[src/rtl/state_pwm_pkg.sv]
// rtl/state_pwm_pkg.sv - shared encodings, counter width and decoder band limits for the state PWM link
package state_pwm_pkg;

   localparam int CNT_W = 10;

   typedef enum logic [1:0] {
      ST_BRAKE = 2'b00,
      ST_SHORT = 2'b01,
      ST_OPEN  = 2'b10,
      ST_DRIVE = 2'b11
   } state_t;

   // Highest high-time (in cycles) the decoder maps to each lower band.
   localparam int BAND_BRAKE_MAX = 307;
   localparam int BAND_SHORT_MAX = 409;
   localparam int BAND_OPEN_MAX  = 512;

   function automatic logic [CNT_W-1:0] state_width(
      input state_t           st,
      input logic [CNT_W-1:0] w_brake,
      input logic [CNT_W-1:0] w_short,
      input logic [CNT_W-1:0] w_open,
      input logic [CNT_W-1:0] w_drive
   );
      logic [CNT_W-1:0] w;
      w = w_brake;
      case (st)
         ST_BRAKE: w = w_brake;
         ST_SHORT: w = w_short;
         ST_OPEN:  w = w_open;
         ST_DRIVE: w = w_drive;
         default:  w = w_brake;
      endcase
      return w;
   endfunction

endpackage

[src/rtl/state_pwm_tx_pwm_period_cnt.sv]
// rtl/state_pwm_tx_pwm_period_cnt.sv - wrapping period counter with boundary and period_start generation
module pwm_period_cnt
   import state_pwm_pkg::*;
#(
   parameter int PERIOD = 1024
) (
   input  logic             clk,
   input  logic             reset,
   output logic [CNT_W-1:0] cnt_next,
   output logic             boundary,
   output logic             period_start
);

   localparam logic [CNT_W-1:0] LAST = CNT_W'(PERIOD - 1);

   logic [CNT_W-1:0] cnt;

   // Reset parks the counter on the last count so the first edge after release wraps.
   always_ff @(posedge clk) begin
      if (!reset) begin
         cnt <= LAST;
      end else begin
         cnt <= cnt_next;
      end
   end

   always_comb begin
      boundary     = (cnt == LAST);
      cnt_next     = boundary ? '0 : cnt + 1'b1;
      period_start = (cnt == '0);
   end

endmodule

[src/rtl/state_pwm_tx.sv]
// rtl/state_pwm_tx.sv - motor-state PWM encoder; optional watchdog under STATE_PWM_TX_WDOG_EN
module state_pwm_tx
   import state_pwm_pkg::*;
#(
   parameter int PERIOD       = 1024,
   parameter int W_BRAKE      = 154,
   parameter int W_SHORT      = 358,
   parameter int W_OPEN       = 460,
   parameter int W_DRIVE      = 768,
   parameter int WDOG_PERIODS = 8
) (
   input  logic       clk,
   input  logic       reset,
   input  logic [1:0] cmd_state,
   input  logic       cmd_valid,
   output logic       cmd_ready,
   input  logic       enable,
   output logic       pwm,
   output logic       period_start,
   output logic       wdog_trip
);

   localparam logic [CNT_W-1:0] WB = CNT_W'(W_BRAKE);
   localparam logic [CNT_W-1:0] WS = CNT_W'(W_SHORT);
   localparam logic [CNT_W-1:0] WO = CNT_W'(W_OPEN);
   localparam logic [CNT_W-1:0] WD = CNT_W'(W_DRIVE);

   logic [CNT_W-1:0] cnt_next;
   logic [CNT_W-1:0] width_next;
   logic             boundary;
   logic             accept;
   logic             wdog_fire;
   logic             pend_vld;
   state_t           pend_st;
   state_t           act_st;
   state_t           act_st_next;
   logic             act_en;
   logic             act_en_next;
   logic             pwm_next;
   logic             pwm_q;

   pwm_period_cnt #(
      .PERIOD (PERIOD)
   ) u_cnt (
      .clk          (clk),
      .reset        (reset),
      .cnt_next     (cnt_next),
      .boundary     (boundary),
      .period_start (period_start)
   );

   assign cmd_ready = !pend_vld;
   assign accept    = cmd_valid && !pend_vld;
   assign pwm       = pwm_q;

   // pwm is registered, so it is computed from the post-edge counter and active state.
   always_comb begin
      act_st_next = act_st;
      act_en_next = act_en;
      if (boundary) begin
         act_en_next = enable;
         if (pend_vld) begin
            act_st_next = pend_st;
         end
         if (wdog_fire) begin
            act_st_next = ST_BRAKE;
         end
      end
      width_next = state_width(act_st_next, WB, WS, WO, WD);
      pwm_next   = act_en_next && (cnt_next < width_next);
   end

   // A command accepted on the boundary edge only fills pending; it never bypasses into active.
   always_ff @(posedge clk) begin
      if (!reset) begin
         pend_vld <= 1'b0;
         pend_st  <= ST_BRAKE;
         act_st   <= ST_BRAKE;
         act_en   <= 1'b0;
         pwm_q    <= 1'b0;
      end else begin
         act_st <= act_st_next;
         act_en <= act_en_next;
         pwm_q  <= pwm_next;
         if (boundary && pend_vld) begin
            pend_vld <= 1'b0;
         end else if (accept) begin
            pend_vld <= 1'b1;
            pend_st  <= state_t'(cmd_state);
         end
      end
   end

`ifdef STATE_PWM_TX_WDOG_EN
   localparam logic [7:0] WDOG_LIM = 8'(WDOG_PERIODS);

   logic [7:0] wdog_cnt;
   logic       wdog_q;

   // Counter saturates at the limit so the trip fires once per silence interval.
   assign wdog_fire = boundary && !accept && (wdog_cnt != WDOG_LIM) &&
                      (wdog_cnt + 8'd1 == WDOG_LIM);
   assign wdog_trip = wdog_q;

   always_ff @(posedge clk) begin
      if (!reset) begin
         wdog_cnt <= 8'd0;
         wdog_q   <= 1'b0;
      end else if (accept) begin
         wdog_cnt <= 8'd0;
         wdog_q   <= 1'b0;
      end else if (boundary && (wdog_cnt != WDOG_LIM)) begin
         wdog_cnt <= wdog_cnt + 8'd1;
         if (wdog_fire) begin
            wdog_q <= 1'b1;
         end
      end
   end
`else
   assign wdog_fire = 1'b0;
   assign wdog_trip = 1'b0;
`endif

endmodule

[config.mk]
export PLATFORM = asap7
export DESIGN_NAME = state_pwm_tx
export DESIGN_NICKNAME = d
export VERILOG_FILES = /design/src/rtl/state_pwm_pkg.sv /design/src/rtl/state_pwm_tx_pwm_period_cnt.sv /design/src/rtl/state_pwm_tx.sv
export SDC_FILE = /design/constraint.sdc
export NUM_CORES = 1
export LEC_CHECK = 0
export BUFFER_PORTS_ARGS = -buffer_cell BUFx2_ASAP7_75t_R
export CORE_ASPECT_RATIO = 1.25
export CORE_MARGIN = 1
export CORE_UTILIZATION = 60
export CORNER = BC
export CTS_BUF_LIST = BUFx8_ASAP7_75t_R
export DETAILED_ROUTE_END_ITERATION = 12
export GPL_TIMING_DRIVEN = 0
export PLACE_DENSITY_LB_ADDON = 0.12
export SLEW_MARGIN = 20
export SYNTH_ARGS = -nofsm -noshare
export SYNTH_HDL_FRONTEND = slang
export SYNTH_SLANG_ARGS = --single-unit
[constraint.sdc]
# times in ps, capacitances in fF
create_clock -name clk -period 302 [get_ports clk]
set_clock_uncertainty 10 [all_clocks]
set_input_delay 60.4 -clock clk [delete_from_list [all_inputs] [get_ports clk]]
set_output_delay 60.4 -clock clk [all_outputs]
set_load 0.5 [all_outputs]
==> run metrics, run 1 <==
vias in the first global route 955; HPWL after detailed placement 174 um; Std-Cell Rows 20; Yosys top cell area share 0.336; clock slew at reported path FFs 11 ps; multi-input logic area 8.57 um^2; fin crit share 0.846; RR Startpoint u_cnt.cnt[3]; CTS max path bufs 2; CP Max Fanout 9; Post-CTS Setup Inserts 0; via count 1020; crit path launch u_cnt.cnt[3]; Crit Path Category reg -> reg; Tot Pwr 0.315 mW; sw frac 0.336; adder-cell area share of the yosys netlist 0; drt drc 0; Worst Setup End Kind register; RSZ-0062 raised after global routing no; total CTS buffers 3; vias per cell 6.26; Synth Register Bits 17; clk root buf BUFx8; Resize count post-CTS 0; Power per Cell Area 18400 mW/mm^2; most frequent cells in the layout 17 x DFFHQNx1, 11 x BUFx2, 11 x INVx1, 9 x NAND2x1, 6 x AND2x2; min Tclk post-route 255 ps; initial core utilization 0.625; FF+latch area 4.96 um^2; sequential share of power 0.386; Post-Syn Nets 117; Internal 0.209 mW; most common cell after layout, fill and taps aside DFFHQNx1; leakage power figure 10.8 nW; first-pass GRT wire length 399 um; H-tree levels 1; setup TNS 0 ps; Post-DRT Antenna Nets 0; yosys synthesis warning count 1; Fillers 126; combinational power share 0.378; wire per inst 1.47 um; die footprint 48.5 um^2; Seq/Total Area, Yosys 0.336; Final #Nets 130; Fmax achieved 3920 MHz; DRT iter0 DRCs 30; area added between synthesis and finish 15.7%; average cell area after synthesis 0.133 um^2; combinational family with the most area after synthesis simple AND/OR/NAND/NOR gates; Simple-Gate Fraction of Synth Area 0.314; # port buffers 8; MaxCap Viol Count 0; Pre-antenna DRT Iters 2; cell count after synthesis 111; largest area contributor in the netlist DFFHQNx1; clock sink count 17; synthesized area 14.8 um^2; VDD IR-drop max 6.38 mV; Final Setup Violations 0; CP arrival 276 ps; Startpoint Class register; Slew Limit Fails 0; TritonCTS clock tree done; worst min-delay path startpoint reset; Final Hold Vio Count 0; status finished, final reports clean; Inserted Diodes 0; HP Class in -> reg; die extent in x 6.44 um; slew margin rel. 0.863; pin count of the biggest net entering global routing 11; core area 23.6 um^2; CTS Hold Bufs 0; Die Ht 7.54 um; Net Sw Power 0.106 mW; Slew @ Worst Pin 43.8 ps; Clock Latency Late Sink 33 ps; DRT Wirelength 240 um; required time of the critical path 323 ps; GRT Overall Usage 0.0629; R2R setup slack 47 ps; grt total ovfl 0; clock share of power 0.236; XOR/XNOR Fraction of Synth Area 0.0445; Compound-Gate Fraction of Synth Area 0.222; Routability Congestion 0.516; top post-synthesis cells by area DFFHQNx1 34%, NAND2x1 5.3%, AND2x2 3.6%; Synth cell types 38; ratio of cells with drive above 1 in the final layout 0.407; IO Pins 10
## final cells by class
type,count,area share
Timing Repair Buffer,8,0.0342
Clock inverter,1,0.00256
Tap cell,40,0.0683
Tie cell,1,0.00256
Clock buffer,3,0.0307
Inverter,10,0.0256
Multi-Input combinational cell,76,0.502
Buffer,7,0.0436
Sequential cell,17,0.290
## logic make-up after synthesis
| family | after synthesis |
|---|---|
| other | 1 |
| XOR/XNOR | 4 |
| buffers and inverters | 17 |
| flip-flops | 17 |
| AO/OA/AOI/OAI | 27 |
| AND/OR/NAND/NOR | 45 |
## flip-flops by register name, summed over array words and instances (netlist names)
signal     cells
act_en         1
act_st         2
pend_st        2
pend_vld       1
pwm            1
u_cnt.cnt     10
## routing by layer
metal | vias to the layer above | wire, um | global-route usage
M3 | 44 | 127 | 0.135
M5 | 0 | 10 | 0.0268
M2 | 550 | 88 | 0.125
M4 | 15 | 15 | 0.0182
M6 | 0 | 0 | 0
M1 | 411 | - | -
M7 | - | 0 | 0
## Yosys cell counts (all sizes together)
| library cell | instances |
|---|---|
| OR5 | 3 |
| XOR2 | 1 |
| AOI22 | 1 |
| AND3 | 6 |
| OA22 | 1 |
| XNOR2 | 3 |
| OR2 | 3 |
| OR3 | 4 |
| BUF | 7 |
| TIELO | 1 |
| DFFHQN | 17 |
| OA31 | 2 |
| OA21 | 5 |
| AO32 | 1 |
| NOR3 | 2 |
| OA211 | 3 |
| OR4 | 4 |
| INV | 10 |
| AOI211 | 1 |
| AOI21 | 2 |
| OAI21 | 4 |
| NOR2 | 4 |
| NAND2 | 9 |
| AO21 | 6 |
| AO221 | 1 |
| AND2 | 6 |
| AND4 | 4 |
## power by group through the flow
stage | clock (mW) | combinational [mW] | sequential [mW]
floorplan | 0 | 0.108 | 0.122
global placement | 0 | 0.116 | 0.123
detailed placement | 0 | 0.118 | 0.124
CTS | 0.0753 | 0.119 | 0.121
global route | 0.0775 | 0.123 | 0.122
finish | 0.0741 | 0.119 | 0.122
## final timing paths
| path | end | depth (start not counted) |
|---|---|---|
| hold / removal | act_en | 2 |
| setup / recovery | pwm | 8 |
| setup reg to reg | pwm | 8 |
| hold reg to reg | pend_vld | 1 |
## critical path: stages (launching register included)
cell      delay, ps
DFFHQNx1         51
OR5x1            39
BUFx6f           17
NOR3x1           17
XOR2x2           26
AND3x1           13
AO221x1          21
OR5x1            30
AO32x2           26
## through the flow
| stage | util | std cells | worst slack (ps) | area (um^2) | hold slack, ps |
|---|---|---|---|---|---|
| after floorplan | - | 111 | 54.6 | 14.8 | 39.6 |
| after CTS | 0.723 | 163 | 49.3 | 17.1 | 33.8 |
| final | 0.723 | 163 | 46.6 | 17.1 | 34.0 |
| after global routing | 0.723 | 163 | 43.2 | 17.1 | 33.9 |
| after global placement | 0.699 | 159 | 46.6 | 16.5 | 41.4 |
| after detailed placement | 0.699 | 159 | 45.2 | 16.5 | 42.5 |
Power figures use the tool's default switching activity.
==> run 2, diff against run 1 <==
Settings changed: ABC_AREA set to 1, CORE_UTILIZATION 60 to 61.
Clock period 302 ps to 267 ps, I/O delays scaled along.
==> run 2 against run 1 <==
  * Register-to-register slack got worse by 18 ps
  * Sequential share of layout area down 2.3 points
  * Highest routed layer unchanged
  * First-iteration DRC count fell by 43%
  * Largest power group is now combinational logic
  * Critical path depth up 2
==> run metrics, run 2 <==
CTS max path bufs 2; # port buffers 8; RSZ-0062 raised after global routing no; grt total ovfl 0; Std-Cell Rows 21; wire per inst 1.33 um; first-pass GRT wire length 426 um; pin count of the biggest net entering global routing 11; GR Util M3 0.142; M4 Use GR 0.0209; Power per Cell Area 26700 mW/mm^2; most frequent cells after synthesis 26 x NAND2x1, 17 x DFFHQNx1, 15 x NOR2x1, 12 x INVx1; clock share of power 0.173; largest area contributor in the netlist DFFHQNx1; clk root buf BUFx8; top post-synthesis cells by area DFFHQNx1 31%, NAND2x1 14%, NOR2x1 8.1%; yosys synthesis warning count 1; IO Pins 10; Post-CTS Setup Inserts 0; Pre-antenna DRT Iters 4; async set-reset flop share out of synthesis 0; synthesized area 16.2 um^2; Final #Nets 148; vias in the first global route 1062; vias per cell 5.49; M2 usage in global routing 0.134; CP Max Fanout 9; Seq/Total Area, Yosys 0.306; Fillers 142; CP arrival 255 ps; Die Ht 7.76 um; Final Hold Vio Count 0; Internal 0.270 mW; VDD IR-drop max 11.1 mV; most frequent cells in the layout 26 x NAND2x1, 17 x DFFHQNx1, 15 x NOR2x1, 12 x INVx1, 11 x BUFx2; core area 25.7 um^2; cell count after synthesis 129; top-count cell post-synth NAND2x1; die extent in x 6.61 um; Worst Hold Endpoint pend_st[0]; Slew @ Worst Pin 67.6 ps; MaxCap Viol Count 0; Clock Latency Late Sink 33 ps; Post-DRT Antenna Nets 0; TritonCTS clock tree done; RR Startpoint u_cnt.cnt[0]; status finished, final reports clean; Inserted Diodes 0; via count 1004; worst min-delay path startpoint cmd_state[0]; average cell area after synthesis 0.125 um^2; slew margin rel. 0.789; Post-Place Cells 179; sw frac 0.455; CTS Hold Bufs 0; Final Setup Violations 0; Top reg by flops u_cnt.cnt; worst reg-to-reg path cell count 10; initial core utilization 0.629; total CTS buffers 3; Finished Layout Cells 183; leakage power figure 11.4 nW; setup TNS 0 ps; H-tree levels 1; reg2reg end pwm; Fmax achieved 4190 MHz; Post-synth top flop DFFHQNx1; clock sink count 17; Yosys top cell area share 0.306; die footprint 51.3 um^2; Net Sw Power 0.226 mW; HP Class in -> reg; Slew Limit Fails 0; Hold Path Cell Cnt 2; most common cell after layout, fill and taps aside NAND2x1; ratio of cells with drive above 1 in the final layout 0.255; Routability Congestion 0.525; Resize count post-CTS 0; Synth Register Bits 17; sequential share of power 0.317; global routing's busiest layer M3; fin crit share 0.894; HPWL after detailed placement 201 um; required time of the critical path 283 ps; combinational power share 0.510; min Tclk post-route 239 ps; Largest regs u_cnt.cnt (10), act_st (2), pend_st (2); max FFs per register 10; drt drc 0; Worst Setup End Kind register; Synth cell types 24; R2R setup slack 28 ps; Post-Syn Nets 135; area added between synthesis and finish 14.8%; DRT Wirelength 243 um; DRT iter0 DRCs 17; clock slew at reported path FFs 11 ps; Startpoint Class register; Crit Path Category reg -> reg; GRT Overall Usage 0.0662
## run 2: changes by cell type in the layout (fill, tap and decap cells not counted), sizes merged, moves of 4 or more
cell,delta
NAND3,+4
AOI21,+8
OAI21,+6
NAND2,+20
BUF,-4
AND2,-4
AO21,-4
NOR2,+14
OR3,-4
OR4,-4
## run 2: stage by stage
stage	hold WS (ps)	instance area, um^2	power, mW	utilization	setup WS [ps]
floorplan	33.3	16.2	0.389	-	36.4
global placement	34.7	18.0	0.409	0.700	24.7
detailed placement	34.3	18.0	0.413	0.700	23.8
CTS	30.3	18.6	0.497	0.722	27.7
global route	29.9	18.6	0.511	0.722	17.2
finish	30.2	18.6	0.496	0.722	28.4
## run 2: power groups by stage
stage	registers [mW]	logic, mW	clock network (mW)
after global placement	0.159	0.250	0
final	0.157	0.253	0.0858
after detailed placement	0.160	0.253	0
after floorplan	0.158	0.231	0
after global routing	0.159	0.264	0.0886
after CTS	0.157	0.253	0.0865
## run 2: worst max-delay path, stage by stage, from the launching register on
cell      delay (ps)
DFFHQNx1          50
NOR2x2            23
NAND2x2           19
NOR2x2            24
XOR2x2            41
OAI21x1           15
OAI21x1            8
NOR2x1            10
NAND2x1           10
OAI21x1            8
AOI21x1            9
## run 2: final cells by class
| class | instances | area [um^2] | share of cell area |
|---|---|---|---|
| Clock buffer | 3 | 0.525 | 0.0283 |
| Sequential cell | 17 | 4.96 | 0.267 |
| Buffer | 3 | 0.219 | 0.0118 |
| Multi-Input combinational cell | 95 | 10.4 | 0.558 |
| Clock inverter | 1 | 0.0583 | 0.00314 |
| Tap cell | 42 | 1.22 | 0.0659 |
| Inverter | 13 | 0.598 | 0.0322 |
| Tie cell | 1 | 0.0437 | 0.00235 |
| Timing Repair Buffer | 8 | 0.583 | 0.0314 |
## run 2: per-layer routing
metal / up-vias / wire length [um]
M2: 523 / 87
M1: 436 / -
M7: - / 0
M6: 0 / 0
M4: 11 / 13
M5: 0 / 7
M3: 34 / 134
## run 2: cell families after synthesis
kind of cell / Yosys count / synth area share
flops: 17 / 0.306
other cells: 1 / 0.00270
compound gates: 27 / 0.191
buf+inv: 16 / 0.0505
simple gates: 62 / 0.390
xor+xnor: 6 / 0.0595
## run 2: worst max path at each step
stage / from / endpoint / slack [ps]
global route: u_cnt.cnt[0] / pwm / 17
finish: u_cnt.cnt[0] / pwm / 28
detailed placement: u_cnt.cnt[0] / pwm / 24
global placement: u_cnt.cnt[0] / pwm / 25
CTS: u_cnt.cnt[0] / pwm / 28
floorplan: u_cnt.cnt[0] / pwm / 36
==> run 3, diff against run 2 <==
Settings changed: CORE_MARGIN 1 to 1.5, CORE_UTILIZATION 61 to 58, CTS_BUF_LIST BUFx8_ASAP7_75t_R to BUFx16f_ASAP7_75t_R, SYNTH_HIERARCHICAL set to 1, SYNTH_MINIMUM_KEEP_SIZE set to 0.
==> run 3 against run 2 <==
  * Fmax is 6.8% lower
  * Largest power group unchanged
  * Flip-flop and latch count stayed put
  * Die area is 29% higher
  * Critical endpoint unchanged
  * Largest cell class unchanged
  * Sequential power is 11% lower
  * Sequential share of layout area is 0.92 points higher
  * Critical path type unchanged
  * Critical path depth is 3 higher
  * Core utilization is 1.3 points higher
==> run metrics, run 3 <==
via count 958; setup TNS 0 ps; CP Max Fanout 7; top post-synthesis cells by area DFFHQNx1 33%, OAI21x1 8.4%, AOI21x1 6.9%; most common cell after layout, fill and taps aside INVx1; Post-DRT Antenna Nets 0; HP Class reg -> reg; HPWL after detailed placement 179 um; Final WS setup 11.0 ps; Post-Syn Nets 128; clock slew at reported path FFs 7 ps; vias per cell 5.51; Max stage delay cell, worst path DFFHQNx2; Synth Register Bits 17; Inserted Diodes 0; Startpoint Class register; Power per Cell Area 25100 mW/mm^2; Post-Place Cells 170; min Tclk post-route 256 ps; total CTS buffers 3; DP Worst Slack 4.74 ps; clock sink count 17; IO Pins 10; DRT iter0 DRCs 11; die footprint 66.2 um^2; MaxCap Viol Count 0; DRT Wirelength 213 um; leakage power figure 11.3 nW; largest area contributor in the netlist DFFHQNx1; Crit Path Category reg -> reg; Yosys top cell area share 0.325; Worst Setup End Kind register; Pre-antenna DRT Iters 3; required time of the critical path 275 ps; most frequent cells after synthesis 19 x INVx1, 17 x DFFHQNx1, 12 x NOR2x1, 11 x OAI21x1, 9 x AOI21x1; vias in the first global route 975; Finished Core Util 0.735; sequential share of power 0.310; average cell area after synthesis 0.125 um^2; Synth cell types 27; cell count after synthesis 122; Top reg by flops u_cnt/cnt; CTS max path bufs 2; pin count of the biggest net entering global routing 10; Std-Cell Rows 20; max FFs per register 10; Seq/Total Area, Yosys 0.325; Fillers 143; Routability Congestion 0.508; Final #Nets 141; TritonCTS clock tree done; Slew @ Worst Pin 59.4 ps; Finished Layout Cells 174; combinational power share 0.373; wire per inst 1.22 um; clk root buf BUFx16f; fin crit share 0.959; crit-path max cell delay 47 ps; Slew Limit Fails 0; Largest regs u_cnt/cnt (10), act_st (2), pend_st (2); core area 24.5 um^2; most frequent cells in the layout 20 x INVx1, 16 x DFFHQNx1, 12 x NOR2x1, 11 x OAI21x1, 10 x BUFx2; CP arrival 264 ps; yosys synthesis warning count 33; Net Sw Power 0.161 mW; Post-synth top flop DFFHQNx1; Final Setup Violations 0; ratio of cells with drive above 1 in the final layout 0.321; drt drc 0; Final Hold Vio Count 0; Die Ht 8.73 um; # port buffers 8; grt total ovfl 0; clock share of power 0.317; status finished, final reports clean; GRT Overall Usage 0.0448; R2R setup slack 11 ps; async set-reset flop share out of synthesis 0; slew margin rel. 0.814; area added between synthesis and finish 18.2%; first-pass GRT wire length 392 um; critical-path cell list NOR2x2 -> NAND2x2 -> NOR2x2 -> NAND2x2 -> NOR2x2 -> BUFx6f -> NAND3x1 -> NAND2x2 -> OAI21x1 -> NOR2x1 -> NAND3x1 -> OAI21x1 -> AOI21x1; RSZ-0062 raised after global routing no; Internal 0.290 mW; sw frac 0.357; synthesized area 15.2 um^2; H-tree levels 1; top-count cell post-synth INVx1; Clock Latency Late Sink 28 ps; VDD IR-drop max 10.3 mV; die extent in x 7.58 um; Fmax achieved 3910 MHz; initial core utilization 0.622
[run 3: cell count changes in the layout (fill, tap and decap cells not counted), sizes merged, moves of 2 or more]
cell / change
NOR2: -3
AND4: +2
OR2: +2
XNOR2: -3
INV: +10
AO21: +2
NAND2: -17
[run 3: critical path, delay by kind of cell, from the launching register on]
family,cells,cell delay (ps)
buffers and inverters,1,19
flip-flops,1,47
AND/OR/NAND/NOR,9,135
AO/OA/AOI/OAI,3,30
[run 3: worst paths after layout]
| path | from | depth (start not counted) | endpoint |
|---|---|---|---|
| min | act_en | 1 | act_en |
| min reg2reg | act_en | 1 | act_en |
| max reg2reg | u_cnt/cnt[0] | 13 | pwm |
| max | u_cnt/cnt[0] | 13 | pwm |
[run 3: repair_timing]
action / 4_1_cts / 5_1_grt
endpoints found under the setup margin: 0 / 1
hold buffers: 0 / 0
setup buffers: 0 / 0
endpoints found under the hold margin: 0 / 0
gates resized for setup: 0 / 1
[run 3: cell families (layout without fill, tap and decap cells)]
family,after synthesis,after routing,share of synthesized area
simple gates,45,45,0.324
xor+xnor,4,4,0.0421
buf+inv,26,38,0.0928
other cells,1,1,0.00287
compound gates,29,29,0.212
flops,17,17,0.325
[run 3: layout make-up]
| cell class | instances | area (um^2) | share of cell area |
|---|---|---|---|
| repair buffers | 8 | 0.583 | 0.0324 |
| inverters | 23 | 1.12 | 0.0623 |
| plain buffers | 3 | 0.292 | 0.0162 |
| multi-input cells | 78 | 8.82 | 0.490 |
| tie cells | 1 | 0.0437 | 0.00243 |
| clock buffers | 3 | 0.962 | 0.0534 |
| clock inverters | 1 | 0.0437 | 0.00243 |
| flip-flops and latches | 17 | 4.97 | 0.276 |
| well taps | 40 | 1.17 | 0.0648 |
[run 3: metrics by stage]
stage                     area (um^2)  hold WS (ps)  power, mW
after global routing             18.0          24.9      0.465
after global placement           17.0          23.8      0.309
after CTS                        18.0          24.3      0.453
final                            18.0          24.2      0.452
after floorplan                  15.2          23.0      0.296
after detailed placement         17.0          24.0      0.311
[run 3: metal layers]
metal,track usage,vias to the layer above,routed length [um]
M7,0,-,0
M6,0,0,0
M5,0.0217,0,10
M4,0.0111,10,9
M3,0.0988,28,116
M2,0.0850,513,78
M1,-,407,-
[run 3: power groups by stage]
stage               Clock (mW)  Sequential (mW)  Combinational, mW
floorplan                    0            0.140              0.156
global placement             0            0.142              0.167
detailed placement           0            0.142              0.169
CTS                      0.144            0.140              0.170
global route             0.146            0.141              0.178
finish                   0.143            0.140              0.169
